`config.mk`:
```
export PLATFORM = asap7
export DESIGN_NAME = div_unit
export DESIGN_NICKNAME = d
export VERILOG_FILES = /design/src/rtl/div_unit.sv
export SDC_FILE = /design/constraint.sdc
export NUM_CORES = 1
export LEC_CHECK = 0
export ABC_AREA = 1
export BUFFER_PORTS_ARGS = -buffer_cell BUFx2_ASAP7_75t_R
export CORE_MARGIN = 1.5
export CORE_UTILIZATION = 35
export CORNER = BC
export CTS_CLUSTER_DIAMETER = 5
export DETAILED_ROUTE_END_ITERATION = 8
export SETUP_SLACK_MARGIN = 10.0
export SYNTH_ARGS = -nofsm -noshare
export SYNTH_HDL_FRONTEND = slang
export SYNTH_SLANG_ARGS = --single-unit
```
`constraint.sdc`:
```
# times in ps, capacitances in fF
create_clock -name clk -period 410 [get_ports clk]
set_input_delay 20.5 -clock clk [delete_from_list [all_inputs] [get_ports clk]]
set_output_delay 20.5 -clock clk [all_outputs]
set_load 1 [all_outputs]
```
`src/rtl/div_unit.sv`:
```
// div_unit: multi-cycle restoring shift-subtract divider for DIV / DIVU.
// Produces quotient (LO) and remainder (HI) one quotient bit per cycle behind
// a start/busy/done handshake. Optional build macro DIV_EARLY_ZERO_EN sends a
// divide-by-zero straight to the fix-up state so it completes in one cycle.
module div_unit #(
  parameter int WIDTH = 32
) (
  input  logic             clk,
  input  logic             rst_n,
  input  logic             start,
  input  logic             is_signed,
  input  logic [WIDTH-1:0] dividend,
  input  logic [WIDTH-1:0] divisor,
  output logic             busy,
  output logic             done,
  output logic [WIDTH-1:0] quotient,
  output logic [WIDTH-1:0] remainder,
  output logic             div_by_zero
);

  localparam int CntW = $clog2(WIDTH) + 1;
  localparam logic [CntW-1:0] LastIter = CntW'(WIDTH - 1);

  typedef enum logic [1:0] {
    IDLE,
    RUN,
    FIX
  } stateT;

  stateT state, nextState;

  // Working registers: {rem, quo} shift pair and per-operation context.
  logic [2*WIDTH-1:0] remQuo;
  logic [CntW-1:0]    iterCnt;
  logic [WIDTH-1:0]   magDivisor;
  logic [WIDTH-1:0]   capDividend;
  logic               negQuo;
  logic               negRem;
  logic               zeroDiv;

  // Combinational helpers.
  logic [WIDTH-1:0]   absDividend;
  logic [WIDTH-1:0]   absDivisor;
  logic [2*WIDTH:0]   shifted;
  logic [WIDTH:0]     trial;
  logic [2*WIDTH-1:0] stepRemQuo;
  logic [WIDTH-1:0]   quoMag;
  logic [WIDTH-1:0]   remMag;
  logic [WIDTH-1:0]   fixQuo;
  logic [WIDTH-1:0]   fixRem;

  assign busy = (state != IDLE);

  // Operand magnitudes at capture; the most negative value maps to 2^(W-1),
  // which still fits because the magnitude is held unsigned.
  always_comb begin
    absDividend = (is_signed && dividend[WIDTH-1]) ? -dividend : dividend;
    absDivisor  = (is_signed && divisor[WIDTH-1])  ? -divisor  : divisor;
  end

  // One restoring iteration: shift left, trial-subtract at W+1 bits, keep or restore.
  always_comb begin
    // NOTE: every always_comb output gets a default first so no path leaves it unassigned (no latch).
    shifted    = {remQuo, 1'b0};
    trial      = shifted[2*WIDTH:WIDTH] - {1'b0, magDivisor};
    stepRemQuo = shifted[2*WIDTH-1:0];
    if (!trial[WIDTH]) begin
      stepRemQuo = {trial[WIDTH-1:0], shifted[WIDTH-1:1], 1'b1};
    end
  end

  // Sign fix-up and divide-by-zero override applied in the FIX state.
  always_comb begin
    quoMag = remQuo[WIDTH-1:0];
    remMag = remQuo[2*WIDTH-1:WIDTH];
    fixQuo = negQuo ? -quoMag : quoMag;
    fixRem = negRem ? -remMag : remMag;
    if (zeroDiv) begin
      fixQuo = '1;
      fixRem = capDividend;
    end
  end

  // State register.
  always_ff @(posedge clk or negedge rst_n) begin
    if (!rst_n) begin
      state <= IDLE;
    end else begin
      // NOTE: sequential state uses non-blocking assignment so every register sees pre-edge values.
      state <= nextState;
    end
  end

  // Next-state logic.
  always_comb begin
    nextState = state;
    unique case (state)
      IDLE: begin
        if (start) begin
`ifdef DIV_EARLY_ZERO_EN
          nextState = (divisor == '0) ? FIX : RUN;
`else
          nextState = RUN;
`endif
        end
      end
      RUN:     if (iterCnt == LastIter) nextState = FIX;
      FIX:     nextState = IDLE;
      default: nextState = IDLE;
    endcase
  end

  // Datapath: capture on accepted start, iterate in RUN, publish results in FIX.
  always_ff @(posedge clk or negedge rst_n) begin
    if (!rst_n) begin
      remQuo      <= '0;
      iterCnt     <= '0;
      magDivisor  <= '0;
      capDividend <= '0;
      negQuo      <= 1'b0;
      negRem      <= 1'b0;
      zeroDiv     <= 1'b0;
      done        <= 1'b0;
      quotient    <= '0;
      remainder   <= '0;
      div_by_zero <= 1'b0;
    end else begin
      done <= 1'b0;
      unique case (state)
        IDLE: begin
          if (start) begin
            remQuo      <= {{WIDTH{1'b0}}, absDividend};
            iterCnt     <= '0;
            magDivisor  <= absDivisor;
            capDividend <= dividend;
            negQuo      <= is_signed & (dividend[WIDTH-1] ^ divisor[WIDTH-1]);
            negRem      <= is_signed & dividend[WIDTH-1];
            zeroDiv     <= (divisor == '0);
          end
        end
        RUN: begin
          remQuo  <= stepRemQuo;
          iterCnt <= iterCnt + 1'b1;
        end
        FIX: begin
          quotient    <= fixQuo;
          remainder   <= fixRem;
          div_by_zero <= zeroDiv;
          done        <= 1'b1;
        end
        default: ;
      endcase
    end
  end

endmodule

```
`asap7_excerpts/config.mk`:
```
# Excerpt of asap7/config.mk
# The design's config.mk overrides what is set with ?=.
export DONT_USE_CELLS          = *x1p*_ASAP7* *xp*_ASAP7*
export DONT_USE_CELLS          += SDF* ICG*
export MIN_ROUTING_LAYER       ?= M2
export MIN_CLK_ROUTING_LAYER   ?= M4
export MAX_ROUTING_LAYER       ?= M7
```
`asap7_excerpts/tech.lef`:
```
# Excerpt of asap7/lef/asap7_tech_1x_201209.lef
LAYER M2
  TYPE ROUTING ;
  DIRECTION HORIZONTAL ;
  WIDTH 0.018 ;
  PITCH 0.045 0.036 ;
END M2
LAYER M3
  TYPE ROUTING ;
  DIRECTION VERTICAL ;
  PITCH 0.036 ;
  WIDTH 0.018 ;
END M3
LAYER M4
  TYPE ROUTING ;
  DIRECTION HORIZONTAL ;
  PITCH 0.048 ;
  WIDTH 0.024 ;
END M4
LAYER M5
  TYPE ROUTING ;
  DIRECTION VERTICAL ;
  PITCH 0.048 ;
  WIDTH 0.024 ;
END M5
LAYER M6
  TYPE ROUTING ;
  DIRECTION HORIZONTAL ;
  PITCH 0.064 ;
  WIDTH 0.032 ;
END M6
LAYER M7
  TYPE ROUTING ;
  DIRECTION VERTICAL ;
  PITCH 0.064 ;
  WIDTH 0.032 ;
  TYPE ROUTING ;
  DIRECTION VERTICAL ;
END M7
# Excerpt of asap7/lef/asap7sc7p5t_28_R_1x_220121a.lef
SITE asap7sc7p5t
  CLASS CORE ;
  SIZE 0.054 BY 0.270 ;
END asap7sc7p5t
```
`asap7_excerpts/setRC.tcl`:
```
# Excerpt of asap7/setRC.tcl
# Resistance in kohm and capacitance in fF, per um of wire. Final timing uses extracted values instead.
set_layer_rc -layer M2 -resistance 4.62311E-02 -capacitance 1.84542E-01
set_layer_rc -layer M3 -resistance 3.63251E-02 -capacitance 1.53955E-01
set_layer_rc -layer M4 -resistance 2.03083E-02 -capacitance 1.89434E-01
set_layer_rc -layer M5 -resistance 1.93005E-02 -capacitance 1.71593E-01
set_layer_rc -layer M6 -resistance 1.18619E-02 -capacitance 1.76146E-01
set_layer_rc -layer M7 -resistance 1.25311E-02 -capacitance 1.47030E-01
set_wire_rc -signal -resistance 3.23151E-02 -capacitance 1.73323E-01
set_wire_rc -clock -resistance 5.13971E-02 -capacitance 1.44549E-01
```
`asap7_excerpts/cells.lib`:
```
/* Excerpt of the cell library that the flow read, with its values unchanged. It holds, for a
   selection of cell families, the type with the most total area after synthesis of run 1. It also
   covers part of the worst setup path after layout of run 1. Some of that path's arcs have their
   delay table, in full. Units and nominal conditions, the same in each file, are given once. Other
   cells, attributes and tables are omitted. */
/* asap7/lib/NLDM/asap7sc7p5t_AO_RVT_FF_nldm_211120.lib.gz */
library (asap7sc7p5t_AO_RVT_FF_nldm_211120) {
  delay_model : table_lookup;
  capacitive_load_unit (1,ff);
  leakage_power_unit : "1pW";
  time_unit : "1ps";
  voltage_unit : "1V";
  nom_temperature : 0;
  nom_voltage : 0.77;
  operating_conditions (PVT_0P77V_0C) {
    process : 1;
    temperature : 0;
    voltage : 0.77;
  }
  cell (AO21x1_ASAP7_75t_R) {
    area : 0.08748;
    leakage_power () {
      value : 82.0151;
    }
    pin (Y) {
      direction : output;
      function : "(A1 * A2) + (B)";
    }
    pin (A1) {
      direction : input;
      capacitance : 0.620008;
    }
    pin (A2) {
      direction : input;
      capacitance : 0.634173;
    }
    pin (B) {
      direction : input;
      capacitance : 0.634463;
    }
  }
}
/* asap7/lib/NLDM/asap7sc7p5t_OA_RVT_FF_nldm_211120.lib.gz */
library (asap7sc7p5t_OA_RVT_FF_nldm_211120) {
  cell (OAI21x1_ASAP7_75t_R) {
    area : 0.11664;
    leakage_power () {
      value : 91.5746;
    }
    pin (Y) {
      direction : output;
      function : "(!A1 * !A2) + (!B)";
    }
    pin (A1) {
      direction : input;
      capacitance : 1.23921;
    }
    pin (A2) {
      direction : input;
      capacitance : 1.07892;
    }
    pin (B) {
      direction : input;
      capacitance : 1.37889;
    }
  }
}
/* asap7/lib/NLDM/asap7sc7p5t_SIMPLE_RVT_FF_nldm_211120.lib.gz */
library (asap7sc7p5t_SIMPLE_RVT_FF_nldm_250407) {
  lu_table_template (delay_template_7x7) {
    variable_1 : input_net_transition;
    variable_2 : total_output_net_capacitance;
  }
  cell (AND2x2_ASAP7_75t_R) {
    area : 0.08748;
    pin (Y) {
      direction : output;
      function : "(A * B)";
      timing () {
        related_pin : "A";
        timing_sense : positive_unate;
        timing_type : combinational;
        cell_fall (delay_template_7x7) {
          index_1 ("5, 10, 20, 40, 80, 160, 320");
          index_2 ("1.44, 2.88, 5.76, 11.52, 23.04, 46.08, 92.16");
          values ( \
            "14.7889, 17.0451, 20.8803, 27.86, 41.3652, 68.1907, 121.715", \
            "16.4898, 18.7461, 22.5859, 29.5735, 43.0813, 69.8785, 123.438", \
            "19.8157, 22.0731, 25.917, 32.9184, 46.4411, 73.2667, 126.787", \
            "25.0816, 27.4386, 31.3662, 38.4146, 51.9648, 78.7589, 132.277", \
            "32.54, 35.0937, 39.1746, 46.3279, 59.9448, 86.7175, 140.217", \
            "43.3031, 46.1448, 50.5439, 57.8752, 71.442, 98.2539, 151.8", \
            "59.4116, 62.6412, 67.507, 75.2738, 89.032, 115.719, 169.205" \
          );
        }
      }
    }
    pin (A) {
      direction : input;
      capacitance : 0.565527;
    }
    pin (B) {
      direction : input;
      capacitance : 0.577011;
    }
  }
  cell (NAND2x1_ASAP7_75t_R) {
    area : 0.08748;
    cell_leakage_power : 73.0228;
    leakage_power () {
      value : 73.0228;
    }
    pin (Y) {
      direction : output;
      function : "(!A) + (!B)";
    }
    pin (A) {
      direction : input;
      capacitance : 1.07898;
    }
    pin (B) {
      direction : input;
      capacitance : 1.08055;
    }
  }
  cell (NAND2x2_ASAP7_75t_R) {
    area : 0.1458;
    pin (Y) {
      direction : output;
      function : "(!A) + (!B)";
      timing () {
        related_pin : "A";
        timing_sense : negative_unate;
        timing_type : combinational;
        cell_fall (delay_template_7x7) {
          index_1 ("5, 10, 20, 40, 80, 160, 320");
          index_2 ("1.44, 2.88, 5.76, 11.52, 23.04, 46.08, 92.16");
          values ( \
            "5.64315, 7.15703, 10.1113, 15.9659, 27.6464, 50.9501, 97.5674", \
            "6.47203, 8.15721, 11.1602, 17.0432, 28.7303, 52.0622, 98.6618", \
            "7.55502, 9.50071, 12.9205, 19.0294, 30.757, 54.0853, 100.771", \
            "8.84472, 11.3247, 15.4334, 22.4071, 34.7201, 58.1157, 104.785", \
            "9.82737, 13.1816, 18.6241, 27.1977, 41.3642, 66.0782, 112.858", \
            "9.48937, 14.1898, 21.6248, 33.0977, 50.7967, 79.3096, 128.75", \
            "6.15772, 12.6646, 22.8923, 38.6075, 62.0056, 97.6461, 154.945" \
          );
        }
      }
    }
    pin (A) {
      direction : input;
      capacitance : 2.09909;
    }
    pin (B) {
      direction : input;
      capacitance : 2.22176;
    }
  }
  cell (NOR2x1_ASAP7_75t_R) {
    area : 0.08748;
    cell_leakage_power : 45.8729;
    leakage_power () {
      value : 45.8729;
    }
    pin (Y) {
      direction : output;
      function : "(!A * !B)";
    }
    pin (A) {
      direction : input;
      capacitance : 1.08944;
    }
    pin (B) {
      direction : input;
      capacitance : 1.10419;
    }
  }
}
/* asap7/lib/NLDM/asap7sc7p5t_SEQ_RVT_FF_nldm_220123.lib */
library (asap7sc7p5t_SEQ_RVT_FF_nldm_220123) {
  cell (DFFASRHQNx1_ASAP7_75t_R) {
    area : 0.37908;
    leakage_power () {
      value : 190.671;
    }
    pin (QN) {
      direction : output;
      function : "IQN";
    }
    pin (CLK) {
      direction : input;
      capacitance : 0.503152;
    }
    pin (D) {
      direction : input;
      capacitance : 0.623429;
    }
    pin (RESETN) {
      direction : input;
      capacitance : 0.802909;
    }
    pin (SETN) {
      direction : input;
      capacitance : 1.16446;
    }
    ff (IQN,IQNN) {
      clear : "!SETN";
      clocked_on : "CLK";
      next_state : "!D";
      preset : "!RESETN";
    }
  }
}
```
== Cells and area after synthesis of run 1, for the excerpt's cell types ==
{| class="wikitable"
|+ Cells by type
! library cell !! number !! total area (um^2)
|-
| DFFASRHQNx1 || 205 || 77.711
|-
| OAI21x1 || 162 || 18.896
|-
| NOR2x1 || 190 || 16.621
|-
| AO21x1 || 168 || 14.697
|-
| NAND2x1 || 163 || 14.259
|-
| AND2x2 || 86 || 7.523
|-
| NAND2x2 || 12 || 1.750
|-
| types not in the excerpt (34) || 861 || 82.858
|-
| total || 1847 || 234.315
|}

== Cell delays on the worst setup path of the routed design of run 1 ==
Extracted parasitics: loads include the wires, and delays are computed at the effective capacitance, not at the whole load.

* Path kind: reg-to-reg
* Launch clock arrival: 69.1 ps

{| class="wikitable"
|+ Arcs
! library cell !! arc !! edges !! wire delay to the input (ps) !! input slew (ps) !! fanout !! load (fF) !! arc delay (ps)
|-
| DFFASRHQNx1 || CLK -> QN || rise -> rise || 0.0 || 7.4 || 5 || 4.36 || 51.9
|-
| INVx1 || A -> Y || rise -> fall || 0.2 || 37.2 || 5 || 6.42 || 27.8
|-
| FAx1 || A -> CON || fall -> rise || 0.2 || 38.9 || 2 || 2.33 || 30.6
|-
| INVx1 || A -> Y || rise -> fall || 0.3 || 45.9 || 1 || 1.09 || 11.6
|-
| NAND2x1 || A -> Y || fall -> rise || 0.1 || 14.8 || 1 || 1.21 || 12.3
|-
| AOI21x1 || A2 -> Y || rise -> fall || 0.1 || 13.8 || 3 || 3.38 || 13.0
|-
| NAND2x1 || B -> Y || fall -> rise || 0.3 || 20.2 || 2 || 2.40 || 15.7
|-
| AOI21x1 || A1 -> Y || rise -> fall || 0.2 || 19.9 || 2 || 2.45 || 14.0
|-
| OAI21x1 || A1 -> Y || fall -> rise || 0.2 || 18.0 || 2 || 3.54 || 18.9
|-
| NAND2x2 || A -> Y || rise -> fall || 0.2 || 27.5 || 1 || 2.34 || 9.3
|-
| NAND2x2 || B -> Y || fall -> rise || 0.2 || 14.2 || 1 || 2.26 || 10.2
|-
| NAND2x2 || B -> Y || rise -> fall || 0.2 || 20.2 || 24 || 25.17 || 31.5
|-
| BUFx6f || A -> Y || fall -> fall || 3.5 || 66.4 || 31 || 33.78 || 31.5
|-
| AND2x2 || A -> Y || fall -> fall || 17.8 || 65.0 || 1 || 1.30 || 29.5
|-
| OAI21x1 || A1 -> Y || fall -> rise || 0.1 || 8.8 || 1 || 0.66 || 8.6
|}

* Data arrival time: 409.2 ps
* Required time: 462.4 ps
* Path slack: 53.3 ps

==> results of run 1 <==
layout make-up:
cell class	instances	share of cell area, %
Clock inverter	14	0.4873
Clock buffer	59	5.324
Sequential cell	205	27.05
Tie cell	205	3.122
Inverter	306	4.736
Tap cell	238	2.416
Multi-Input combinational cell	1263	47.76
Timing Repair Buffer	350	9.106
cell usage in the layout, fill, tap and decap left out, types with 4 or more instances in the layout:
master / Yosys / final
BUFx2: 62 / 336
INVx1: 297 / 296
DFFASRHQNx1: 205 / 205
TIEHIx1: 1 / 205
NOR2x1: 190 / 189
AO21x1: 168 / 168
NAND2x1: 163 / 163
OAI21x1: 162 / 162
XOR2x2: 88 / 88
AND2x2: 86 / 86
AOI21x1: 83 / 83
OA21x2: 57 / 57
AND3x1: 47 / 46
XNOR2x2: 37 / 37
BUFx16f: 0 / 36
NAND3x1: 28 / 28
AO22x1: 26 / 26
AOI22x1: 24 / 24
NOR2x2: 15 / 16
OR4x1: 14 / 14
AO221x1: 14 / 14
BUFx8: 0 / 14
NAND2x2: 12 / 12
BUFx3: 0 / 12
OR2x2: 8 / 8
INVx2: 6 / 7
INVx5: 0 / 7
NOR3x1: 6 / 6
OAI22x1: 6 / 6
BUFx6f: 5 / 6
XNOR2x1: 5 / 5
INVx4: 2 / 4
MAJx2: 4 / 4
AO32x1: 4 / 4
INVx3: 1 / 4
BUFx12: 0 / 4
metal layers:
metal / vias to the layer above / wire [microns]
M1: 6798 / -
M2: 10170 / 2353
M3: 910 / 2855
M4: 141 / 485
M5: 0 / 164
M6: 0 / 0
M7: - / 0
power by group through the flow:
stage               clock (mW)  sequential, mW  combinational, mW
finish                    1.51            1.62               4.83
global route              1.56            1.65               5.04
CTS                       1.52            1.62               4.81
detailed placement           0            1.63               4.68
global placement             0            1.63               4.65
floorplan                    0            1.55               4.25
worst max-delay path: stages (launching register included):
cell,delay [ps]
DFFASRHQNx1,52
INVx1,28
FAx1,31
INVx1,12
NAND2x1,12
AOI21x1,13
NAND2x1,16
AOI21x1,14
OAI21x1,19
NAND2x2,9
NAND2x2,10
NAND2x2,32
BUFx6f,31
AND2x2,29
OAI21x1,9
logic make-up after synthesis:
group                      count (synthesis)
AOI/OAI and AO/OA                        549
xor gates and xnor gates                 130
adders and majority gates                  5
buffers and inverters                    378
DFF                                      205
other                                      1
and+or+nand+nor                          579
flip-flops by register name (all words and copies together), names as in the netlist:
name and count:
state 2, remainder 32, quotient 32, div_by_zero 1
iterCnt 6, negRem 1, negQuo 1, magDivisor 32
done 1, remQuo 64, capDividend 32, zeroDiv 1
worst paths after layout:
kind	start	endpoint	cells past startpoint
setup / recovery	remQuo[32]$_DFFE_PN0P_	remQuo[55]$_DFFE_PN0P_	14
hold / removal	divisor[30]	zeroDiv$_DFFE_PN0P_	5
setup reg to reg	remQuo[32]$_DFFE_PN0P_	remQuo[55]$_DFFE_PN0P_	14
hold reg to reg	quotient[2]$_DFFE_PN0P_	quotient[2]$_DFFE_PN0P_	1
max in group asynchronous	rst_n	quotient[20]$_DFFE_PN0P_	5
min in group asynchronous	rst_n	remQuo[40]$_DFFE_PN0P_	5
==> metrics.yaml, run 1 <==
floorplan:
  io_pins: 135
  die_y_microns: 28.87
  initial_core_util_pct: 35.39
  placementRows: 95
  core_area_sq_um: 662.1
  fp.dieW_microns: 28.87
  dieArea_sq_um: 833.7
logic_synthesis:
  synth_cells: 1847
  synth_area_sq_um: 234.3
  ys_seq_area_share_pct: 33.17
  synth-simple-area-share_pct: 23.55
  yosys_warnings: 1
  netlist_top_cells_area: "DFFASRHQNx1, OAI21x1, NOR2x1"
  yosys_register_bits: 205
  yosysTopAreaCell: "DFFASRHQNx1"
  synth_xor_area_share_pct: 8.929
  synth_top_flop_cell: "DFFASRHQNx1"
  synth_top_area_share_pct: 33.17
  synth_compound_area_share_pct: 25.68
  synth_comb_area_leader: "compound AO/OA/AOI/OAI gates"
  yosysMostFrequentCell: "INVx1"
  synth-async-reset-ratio_pct: 100.0
  synth_cell_types: 41
  netlist_top_cells_count: "INVx1, DFFASRHQNx1, NOR2x1"
  synth_fa_ha_area_share_pct: 0.3111
  syn_area_per_cell_sq_um: 0.1269
clocking:
  cts_resized: 0
  cts_max_level: 2
  numCtsBuffers: 40
  ctsHoldBuffers: 197
  path_clk_slew_ps: 8
  root_buffer: "BUFx8"
  clk_latency_ps: 71
  clockBufferDepth: 3
  cts_tree: "done"
  cts.sinks: 205
  cts_setup_buffers: 0
sta:
  fin_crit_sh_pct: 87.01
  max_freq_ghz: 2.803
  final-max-slew-violation-count: 0
  worstMarginPinSlew_ps: 305.5
  hold_violations: 0
  fin_hold_ws_ps: 2.804
  min_period_ps: 356.7
  fin_setup_tns_ps: 0
  fin_ws_ps: 53.27
  fin_worst_skew_ps: 7.723
  finalSetupViolations: 0
  slew_headroom_pct: 4.540
  rsz0062_at_grt: "no"
power:
  p_total_mw: 7.964
  p_sw_share_pct: 42.61
  combPwrFrac_pct: 60.7
  clkPwrFrac_pct: 19.0
  p_sw_mw: 3.393
  intPower_mw: 4.570
  power_density_nw_per_um2: 27720
  peakVddDrop_v: 0.008926
  p_leak_nw: 158.4
  seqPwrFrac_pct: 20.4
drt:
  wl_per_cell_microns: 2.219
  vias_per_cell: 6.825
  drt_iter0_markers: 245
  routed_wl_microns: 5859
  dr.pass1.iters: 4
  drtAntennaViolNets: 0
  vias: 18020
  drc: 0
cells_and_area:
  nFillCells: 3407
  num_antenna_cells: 0
  final_area_sq_um: 287.3
  final_core_util_pct: 43.39
  areaGrowthSynthToFinish_pct: 22.59
  fin_nets: 2440
  drive_gt1_share_pct: 31.14
  regArea_sq_um: 77.71
  multiInputGateArea_sq_um: 137.2
  fin_cells: 2640
global_route:
  grt_pass1_wl_microns: 9078
  grtUsageTotal_pct: 8.424
  grt_max_degree: 92
  m4_usage_pct: 1.550
  grt.busiest_layer: "M2"
  m2_usage_pct: 20.42
  grt_use_m3_pct: 17.21
  grt_pass1_vias: 16820
  gr-total-overflow: 0
setup_path:
  crit_path_end_kind: "flip-flop"
  worstPathArrival_ps: 409
  crit_required_ps: 462
  crit_path_start_kind: "flip-flop"
  worstSetupPathType: "flip-flop to flip-flop"
  reg2reg_slack_ps: 53
  path_max_fanout: 31
placed_design:
  dp.cells: 2369
  portBuffers: 134
  place_congestion: 0.5725
  place_area_sq_um: 256.1
  place_hpwl_microns: 4366
  pre_cts_ws_ps: 67.96
run:
  drv_cap: 0
min_path:
  min_path_type: "primary input to flip-flop"
status:
  status: "finished, final reports clean"
(Power assumes the default switching activity.)
==> run 2: changes to the inputs <==
--- a/config.mk
+++ b/config.mk
@@ -7,12 +7,16 @@
 export LEC_CHECK = 0
 export ABC_AREA = 1
 export BUFFER_PORTS_ARGS = -buffer_cell BUFx2_ASAP7_75t_R
+export CELL_PAD_IN_SITES_DETAIL_PLACEMENT = 2
+export CELL_PAD_IN_SITES_GLOBAL_PLACEMENT = 2
 export CORE_MARGIN = 1.5
 export CORE_UTILIZATION = 35
 export CORNER = BC
 export CTS_CLUSTER_DIAMETER = 5
 export DETAILED_ROUTE_END_ITERATION = 8
+export PLACE_DENSITY_LB_ADDON = 0.1
 export SETUP_SLACK_MARGIN = 10.0
 export SYNTH_ARGS = -nofsm -noshare
 export SYNTH_HDL_FRONTEND = slang
 export SYNTH_SLANG_ARGS = --single-unit
+export TNS_END_PERCENT = 1
==> run 2 against run 1 <==
Against the previous run: first-iteration DRC count grew 21%; sequential cell count is the same; setup slack gained 13 ps; clock skew grew 1.4 ps; critical path type unchanged; largest cell class unchanged; largest power group unchanged.
==> metrics.yaml, run 2 (synthesized netlist as in run 1, its figures left out) <==
status:
  status: "finished, final reports clean"  # unchanged
setup_path:
  reg2reg_slack_ps: 66  # was 53 ps
  crit_start: "remQuo[32]$_DFFE_PN0P_"  # unchanged
  worstPathArrival_ps: 400  # was 409 ps
  path_max_fanout: 23  # was 31
  worstSetupPathType: "flip-flop to flip-flop"  # unchanged
  critPathTopFamily: "simple AND/OR/NAND/NOR gates"  # unchanged
  critPathSlowestCell: "DFFASRHQNx1"  # unchanged
  worst_path_most_repeated_cell: "NAND2x2"  # unchanged
  reg2regPathDepth: 14  # unchanged
  r2r_end: "remQuo[36]$_DFFE_PN0P_"  # was remQuo[55]$_DFFE_PN0P_
  r2r_start: "remQuo[32]$_DFFE_PN0P_"  # unchanged
  crit_path_start_kind: "flip-flop"  # unchanged
  crit_required_ps: 466  # was 462 ps
  crit_path_end_kind: "flip-flop"  # unchanged
  cp_num_buf_inv: 3  # unchanged
  critPathMaxStageDelay_ps: 52  # about the same
  crit_chain: "INVx1 > FAx1 > INVx1 > NAND2x1 > AOI21x1 > NAND2x1 > AOI21x1 > OAI21x1 > NAND2x2 > NAND2x2 > NAND2x2 > BUFx6f > AND2x2 > OAI21x1"  # unchanged
clocking:
  clk_latency_ps: 77  # was 71 ps
  root_buffer: "BUFx8"  # unchanged
  cts_tree: "done"  # unchanged
  numCtsBuffers: 47  # was 40
  clockBufferDepth: 3  # unchanged
  cts.sinks: 205  # unchanged
  path_clk_slew_ps: 9  # was 8 ps
  cts_max_level: 2  # unchanged
  cts_setup_buffers: 0  # unchanged
drt:
  wl_per_cell_microns: 2.669  # was 2.219 microns
  drc: 0  # unchanged
  wl_m3_microns: 3540  # was 2855 microns
  drtAntennaViolNets: 0  # unchanged
  dr_wl_m4_microns: 489  # was 485 microns
  routed_wl_microns: 7179  # was 5859 microns
  drt_iter0_markers: 296  # was 245
  vias: 18570  # was 18020
  wl_m2_microns: 2999  # was 2353 microns
  dr.pass1.iters: 3  # was 4
  vias_per_cell: 6.904  # was 6.825
cells_and_area:
  mostFrequentLayoutCell: "BUFx2"  # unchanged
  num_antenna_cells: 0  # unchanged
  fin_nets: 2482  # was 2440
  largest-register: "remQuo"  # unchanged
  final_cell_mix: "BUFx2, INVx1, DFFASRHQNx1, TIEHIx1, NOR2x1"  # unchanged
  largest_reg_flops: 64  # unchanged
  areaGrowthSynthToFinish_pct: 25.15  # was 22.59%
  final_area_sq_um: 293.2  # was 287.3 sq um
  drive_gt1_share_pct: 32.54  # was 31.14%
global_route:
  grt_pass1_vias: 18190  # was 16820
  grt_pass1_wl_microns: 10790  # was 9078 microns
  gr-total-overflow: 0  # unchanged
  grt_max_degree: 75  # was 92
  grtUsageTotal_pct: 10.32  # was 8.424%
min_path:
  min_path_type: "primary input to flip-flop"  # unchanged
  hold-path-endpoint: "capDividend[22]$_DFFE_PN0P_"  # was zeroDiv$_DFFE_PN0P_
  min_from: "dividend[22]"  # was divisor[30]
  min_path_cells: 5  # unchanged
sta:
  max_freq_ghz: 2.909  # was 2.803 GHz
  slew_headroom_pct: 39.61  # was 4.540%
  fin_crit_sh_pct: 83.84  # was 87.01%
  hold_violations: 0  # unchanged
  fin_worst_skew_ps: 9.141  # was 7.723 ps
  final-max-slew-violation-count: 0  # unchanged
  worstMarginPinSlew_ps: 193.2  # was 305.5 ps
  rsz0062_at_grt: "no"  # unchanged
  finalSetupViolations: 0  # unchanged
  fin_setup_tns_ps: 0  # unchanged
  min_period_ps: 343.7  # was 356.7 ps
power:
  power_density_nw_per_um2: 28250  # was 27720 nW/um^2
  p_leak_nw: 162.9  # was 158.4 nW
  peakVddDrop_v: 0.007686  # was 0.008926 V
placed_design:
  place_hpwl_microns: 5142  # was 4366 microns
  place_congestion: 0.5603  # was 0.5725
  portBuffers: 134  # unchanged
  place_area_sq_um: 256.4  # was 256.1 sq um
floorplan:
  io_pins: 135  # unchanged
  dieArea_sq_um: 833.7  # unchanged
  initial_core_util_pct: 35.39  # unchanged
  die_y_microns: 28.87  # unchanged
  placementRows: 95  # unchanged
  fp.dieW_microns: 28.87  # unchanged
  core_area_sq_um: 662.1  # unchanged
run:
  drv_cap: 0  # unchanged
run 2: cell count changes in the layout (fill, tap and decap cells not counted), sizes merged:
cell,delta
BUF,+35
INV,+12
CKINVDC,+3
run 2: layer usage:
| metal | part of all wire, % | GRT usage (%) |
|---|---|---|
| M3 | 49 | 21.35 |
| M7 | 0 | 0 |
| M2 | 42 | 24.77 |
| M6 | 0 | 0 |
| M4 | 6.8 | 2.406 |
| M5 | 2.1 | 1.543 |
run 2: final cells by class:
type / instances / area (sq um)
Sequential cell: 205 / 77.71
Timing Repair Buffer: 385 / 28.75
Inverter: 306 / 13.60
Fill cell: 4456 / 368.8
Tap cell: 238 / 6.940
Clock inverter: 29 / 3.558
Clock buffer: 59 / 16.53
Multi-Input combinational cell: 1263 / 137.2
Tie cell: 205 / 8.967
run 2: worst min-delay path: stages:
cell and delay (ps):
BUFx2 10, BUFx2 15, BUFx2 17, AO21x1 15, BUFx2 12
run 2: power by group:
group          total (mW)  internal [mW]  leakage [nW]  switching, mW
clock                1.75           1.19          18.8          0.557
sequential           1.63           1.23          22.9          0.399
combinational        4.91           2.30           121           2.61
run 2: repair_timing:
| action | CTS | global route |
|---|---|---|
| gates resized for setup | 0 | 0 |
| endpoints found under the hold margin | 146 | 2 |
| hold buffers | 229 | 1 |
run 2: how the worst max path moves through the flow:
| stage | end | slack [ps] | cells past startpoint |
|---|---|---|---|
| after global placement | remQuo[35]$_DFFE_PN0P_ | 82 | 14 |
| after global routing | remQuo[59]$_DFFE_PN0P_ | 50 | 14 |
| after detailed placement | remQuo[33]$_DFFE_PN0P_ | 76 | 14 |
| after CTS | remQuo[59]$_DFFE_PN0P_ | 70 | 14 |
| final | remQuo[36]$_DFFE_PN0P_ | 66 | 14 |
| after floorplan | remQuo[60]$_DFFE_PN0P_ | 128 | 15 |
run 2: through the flow:
stage,worst slack (ps),std cells,power (mW),hold WS (ps),util (%)
3_5_place_dp,76.48,2372,6.401,34.68,38.73
4_1_cts,70.12,2689,8.322,0.05383,44.28
2_1_floorplan,127.6,2051,5.792,3.597,-
3_3_place_gp,81.54,2372,6.359,34.40,38.73
5_1_grt,50.18,2690,8.612,1.767,44.29
6_report,66.27,2690,8.285,5.060,44.29
==> run 3: changes to the inputs <==
--- a/config.mk
+++ b/config.mk
@@ -5,7 +5,7 @@
 export SDC_FILE = /design/constraint.sdc
 export NUM_CORES = 1
 export LEC_CHECK = 0
-export ABC_AREA = 1
+export ABC_AREA = 0
 export BUFFER_PORTS_ARGS = -buffer_cell BUFx2_ASAP7_75t_R
 export CELL_PAD_IN_SITES_DETAIL_PLACEMENT = 2
 export CELL_PAD_IN_SITES_GLOBAL_PLACEMENT = 2
==> constraint.sdc (replaced) <==
# times in ps, capacitances in fF
create_clock -name clk -period 300 [get_ports clk]
set_input_delay 15 -clock clk [delete_from_list [all_inputs] [get_ports clk]]
set_output_delay 15 -clock clk [all_outputs]
set_load 1 [all_outputs]
==> run 3 against run 2 <==
Against the previous run: the flow now finishes with violations (setup timing); via count shrank 7.7%; fmax grew 0.98%; routed wire length shrank 13%; setup slack lost 110 ps; register-to-register slack lost 110 ps; critical path depth is the same; synthesized cell count shrank 17%; clock power grew 37%; die area shrank 8.2%; global-route usage shrank 0.53 points; sequential share of layout area grew 0.87 points; critical path type unchanged.
==> metrics.yaml, run 3 <==
drt:
  drtAntennaViolNets: 0  # unchanged
  routed_wl_microns: 6267  # was 7179 microns
  drc: 0  # unchanged
  dr.pass1.iters: 4  # was 3
  drt_iter0_markers: 274  # was 296
  vias: 17150  # was 18570
  wl_per_cell_microns: 2.578  # was 2.669 microns
  vias_per_cell: 7.055  # was 6.904
cells_and_area:
  drive_gt1_share_pct: 47.89  # was 32.54%
  mostFrequentLayoutCell: "BUFx2"  # unchanged
  regArea_sq_um: 77.71  # unchanged
  largest-register: "remQuo"  # unchanged
  num_antenna_cells: 0  # unchanged
  multiInputGateArea_sq_um: 123.9  # was 137.2 sq um
  fin_nets: 2284  # was 2482
  nFillCells: 3896  # was 4456
  areaGrowthSynthToFinish_pct: 33.37  # was 25.15%
  final_cell_mix: "BUFx2, DFFASRHQNx1, TIEHIx1, AO21x1, BUFx3"  # was BUFx2, INVx1, DFFASRHQNx1, TIEHIx1, NOR2x1
  largest_reg_flops: 64  # unchanged
logic_synthesis:
  ys_seq_area_share_pct: 36.50  # was 33.17%
  synth_cells: 1528  # was 1847
  yosys_warnings: 1  # unchanged
  synth_area_sq_um: 212.9  # was 234.3 sq um
  yosysMostFrequentCell: "DFFASRHQNx1"  # was INVx1
  synth-async-reset-ratio_pct: 100.0  # unchanged
  yosys_register_bits: 205  # unchanged
  syn_area_per_cell_sq_um: 0.1393  # was 0.1269 sq um
  netlist_top_cells_area: "DFFASRHQNx1, XNOR2x2, AO21x1"  # was DFFASRHQNx1, OAI21x1, NOR2x1
  synth_top_flop_cell: "DFFASRHQNx1"  # unchanged
  yosysTopAreaCell: "DFFASRHQNx1"  # unchanged
  synth_top_area_share_pct: 36.50  # was 33.17%
  synth_cell_types: 45  # was 41
  netlist_top_cells_count: "DFFASRHQNx1, AO21x1, XNOR2x2"  # was INVx1, DFFASRHQNx1, NOR2x1
global_route:
  grt_max_degree: 84  # was 75
  grt_pass1_vias: 17030  # was 18190
  gr-total-overflow: 0  # unchanged
  m2_usage_pct: 21.47  # was 24.77%
  grt_pass1_wl_microns: 9552  # was 10790 microns
  m4_usage_pct: 1.919  # was 2.406%
  grtUsageTotal_pct: 9.788  # was 10.32%
  grt.busiest_layer: "M3"  # was M2
  grt_use_m3_pct: 21.69  # was 21.35%
setup_path:
  crit_path_start_kind: "flip-flop"  # unchanged
  crit_end: "remQuo[62]$_DFFE_PN0P_"  # was remQuo[36]$_DFFE_PN0P_
  crit_start: "remQuo[31]$_DFFE_PN0P_"  # was remQuo[32]$_DFFE_PN0P_
  worstSetupPathType: "flip-flop to flip-flop"  # unchanged
  path_max_fanout: 3  # was 23
  crit_path_end_kind: "flip-flop"  # unchanged
  crit_required_ps: 353  # was 466 ps
  reg2regPathDepth: 14  # unchanged
  r2r_start: "remQuo[31]$_DFFE_PN0P_"  # was remQuo[32]$_DFFE_PN0P_
  worstPathArrival_ps: 394  # was 400 ps
  r2r_end: "remQuo[62]$_DFFE_PN0P_"  # was remQuo[36]$_DFFE_PN0P_
  reg2reg_slack_ps: -40  # was 66 ps
floorplan:
  die_y_microns: 27.66  # was 28.87 microns
  placementRows: 90  # was 95
  fp.dieW_microns: 27.66  # was 28.87 microns
  initial_core_util_pct: 35.58  # was 35.39%
  core_area_sq_um: 598.4  # was 662.1 sq um
  io_pins: 135  # unchanged
  dieArea_sq_um: 765.3  # was 833.7 sq um
clocking:
  root_buffer: "BUFx8"  # unchanged
  cts_max_level: 2  # unchanged
  path_clk_slew_ps: 8  # was 9 ps
  cts.sinks: 205  # unchanged
  cts_tree: "done"  # unchanged
  numCtsBuffers: 44  # was 47
  clk_latency_ps: 73  # was 77 ps
  clockBufferDepth: 3  # unchanged
power:
  seqPwrFrac_pct: 20.0  # was 19.7%
  combPwrFrac_pct: 59.1  # was 59.2%
  p_sw_mw: 4.181  # was 3.562 mW
  p_leak_nw: 169.0  # was 162.9 nW
  intPower_mw: 7.269  # was 4.722 mW
  p_sw_share_pct: 36.51  # was 43.00%
  p_total_mw: 11.45  # was 8.285 mW
  clkPwrFrac_pct: 20.9  # was 21.1%
  power_density_nw_per_um2: 40320  # was 28250 nW/um^2
  peakVddDrop_v: 0.009582  # was 0.007686 V
sta:
  final-max-slew-violation-count: 0  # unchanged
  min_period_ps: 340.4  # was 343.7 ps
  worstMarginPinSlew_ps: 193.1  # was 193.2 ps
  fin_setup_tns_ps: -1174  # was 0 ps
  fin_crit_sh_pct: 113.5  # was 83.84%
  hold_violations: 0  # unchanged
  max_freq_ghz: 2.938  # was 2.909 GHz
  slew_headroom_pct: 39.66  # was 39.61%
  fin_worst_skew_ps: 8.020  # was 9.141 ps
  finalSetupViolations: 37  # was 0
  rsz0062_at_grt: "yes"  # was no
  fin_ws_ps: -40.40  # was 66.27 ps
placed_design:
  place_congestion: 0.5667  # was 0.5603
  place_hpwl_microns: 4473  # was 5142 microns
  portBuffers: 134  # unchanged
status:
  violations: "setup timing"
  status: "finished with violations"  # was finished, final reports clean
min_path:
  min_path_type: "primary input to flip-flop"  # unchanged
run:
  drv_cap: 0  # unchanged
==> run 3: area by class of cell <==
class	instances	share of cell area, %
multi-input cells	1089	43.62
flip-flops and latches	205	27.37
repair buffers	530	14.90
clock buffers	74	6.623
tie cells	205	3.158
inverters	140	2.167
well taps	180	1.848
clock inverters	8	0.3183
==> run 3: kinds of logic (layout without fill, tap and decap cells) <==
| group | count (synthesis) | count (layout) | synth area share (%) |
|---|---|---|---|
| adder cells (fa/ha/maj) | 12 | 12 | 0.7738 |
| XOR/XNOR | 174 | 174 | 13.11 |
| flip-flops | 205 | 205 | 36.50 |
| other | 1 | 205 | 0.02054 |
| AND/OR/NAND/NOR | 419 | 419 | 18.56 |
| AO/OA/AOI/OAI | 484 | 484 | 24.97 |
| buffers and inverters | 233 | 752 | 6.067 |
==> run 3: worst max-delay path, cell delays in order, from the launching register on <==
cell	delay, ps
DFFASRHQNx1	52
NAND2x1	15
FAx1	27
BUFx3	21
AOI221x1	14
OA211x2	28
AO21x2	22
AOI21x1	14
BUFx3	16
BUFx3	12
OA31x2	21
OA211x2	22
OA21x2	19
AND4x1	22
OR3x1	13
==> run 3: worst min path at each step <==
stage / startpoint / endpoint / slack [ps] / cells past startpoint
detailed placement: rst_n / remQuo[35]$_DFFE_PN0P_ / 25 / 1
global route: dividend[24] / capDividend[24]$_DFFE_PN0P_ / 2 / 5
global placement: rst_n / remQuo[35]$_DFFE_PN0P_ / 25 / 1
CTS: divisor[3] / magDivisor[3]$_DFFE_PN0P_ / 0.8 / 7
floorplan: rst_n / capDividend[0]$_DFFE_PN0P_ / -2 / 0
finish: dividend[31] / capDividend[31]$_DFFE_PN0P_ / 6 / 5
==> run 3: power groups by stage <==
stage          logic (mW)  clock network, mW  registers, mW
6_report             6.76               2.39           2.30
5_1_grt              7.05               2.46           2.34
4_1_cts              6.67               2.41           2.30
3_5_place_dp         6.47                  0           2.30
3_3_place_gp         6.40                  0           2.29
2_1_floorplan        5.22                  0           2.22
==> run 3: through the flow <==
stage | cells | hold WS [ps] | setup slack, ps | instance area, sq um | utilization [%]
after CTS | 2425 | 0.7871 | -38.92 | 283.2 | 47.32
after global placement | 2113 | 24.61 | -35.86 | 245.5 | 41.02
after detailed placement | 2113 | 24.67 | -38.25 | 245.5 | 41.02
after floorplan | 1732 | -1.904 | -33.04 | 222.2 | -
after global routing | 2431 | 2.497 | -48.84 | 284.0 | 47.46
final | 2431 | 5.711 | -40.40 | 284.0 | 47.46
==> run 3: repair_timing <==
item / 4_1_cts / 5_1_grt
endpoints found under the hold margin: 306 / 0
setup endpoints to repair: 44 / 48
setup buffers: 5 / 4
pin swaps: 41 / 19
resized for setup: 12 / 8
gates cloned: 0 / 2
hold buffers: 225 / 0
==> run 3: per-layer routing <==
metal	vias to the layer above	part of all wire, %	routed length (microns)
M1	6464	-	-
M5	0	2.9	184
M3	570	52	3282
M4	147	4.9	309
M2	9969	40	2489
M7	-	0	0
M6	0	0	0
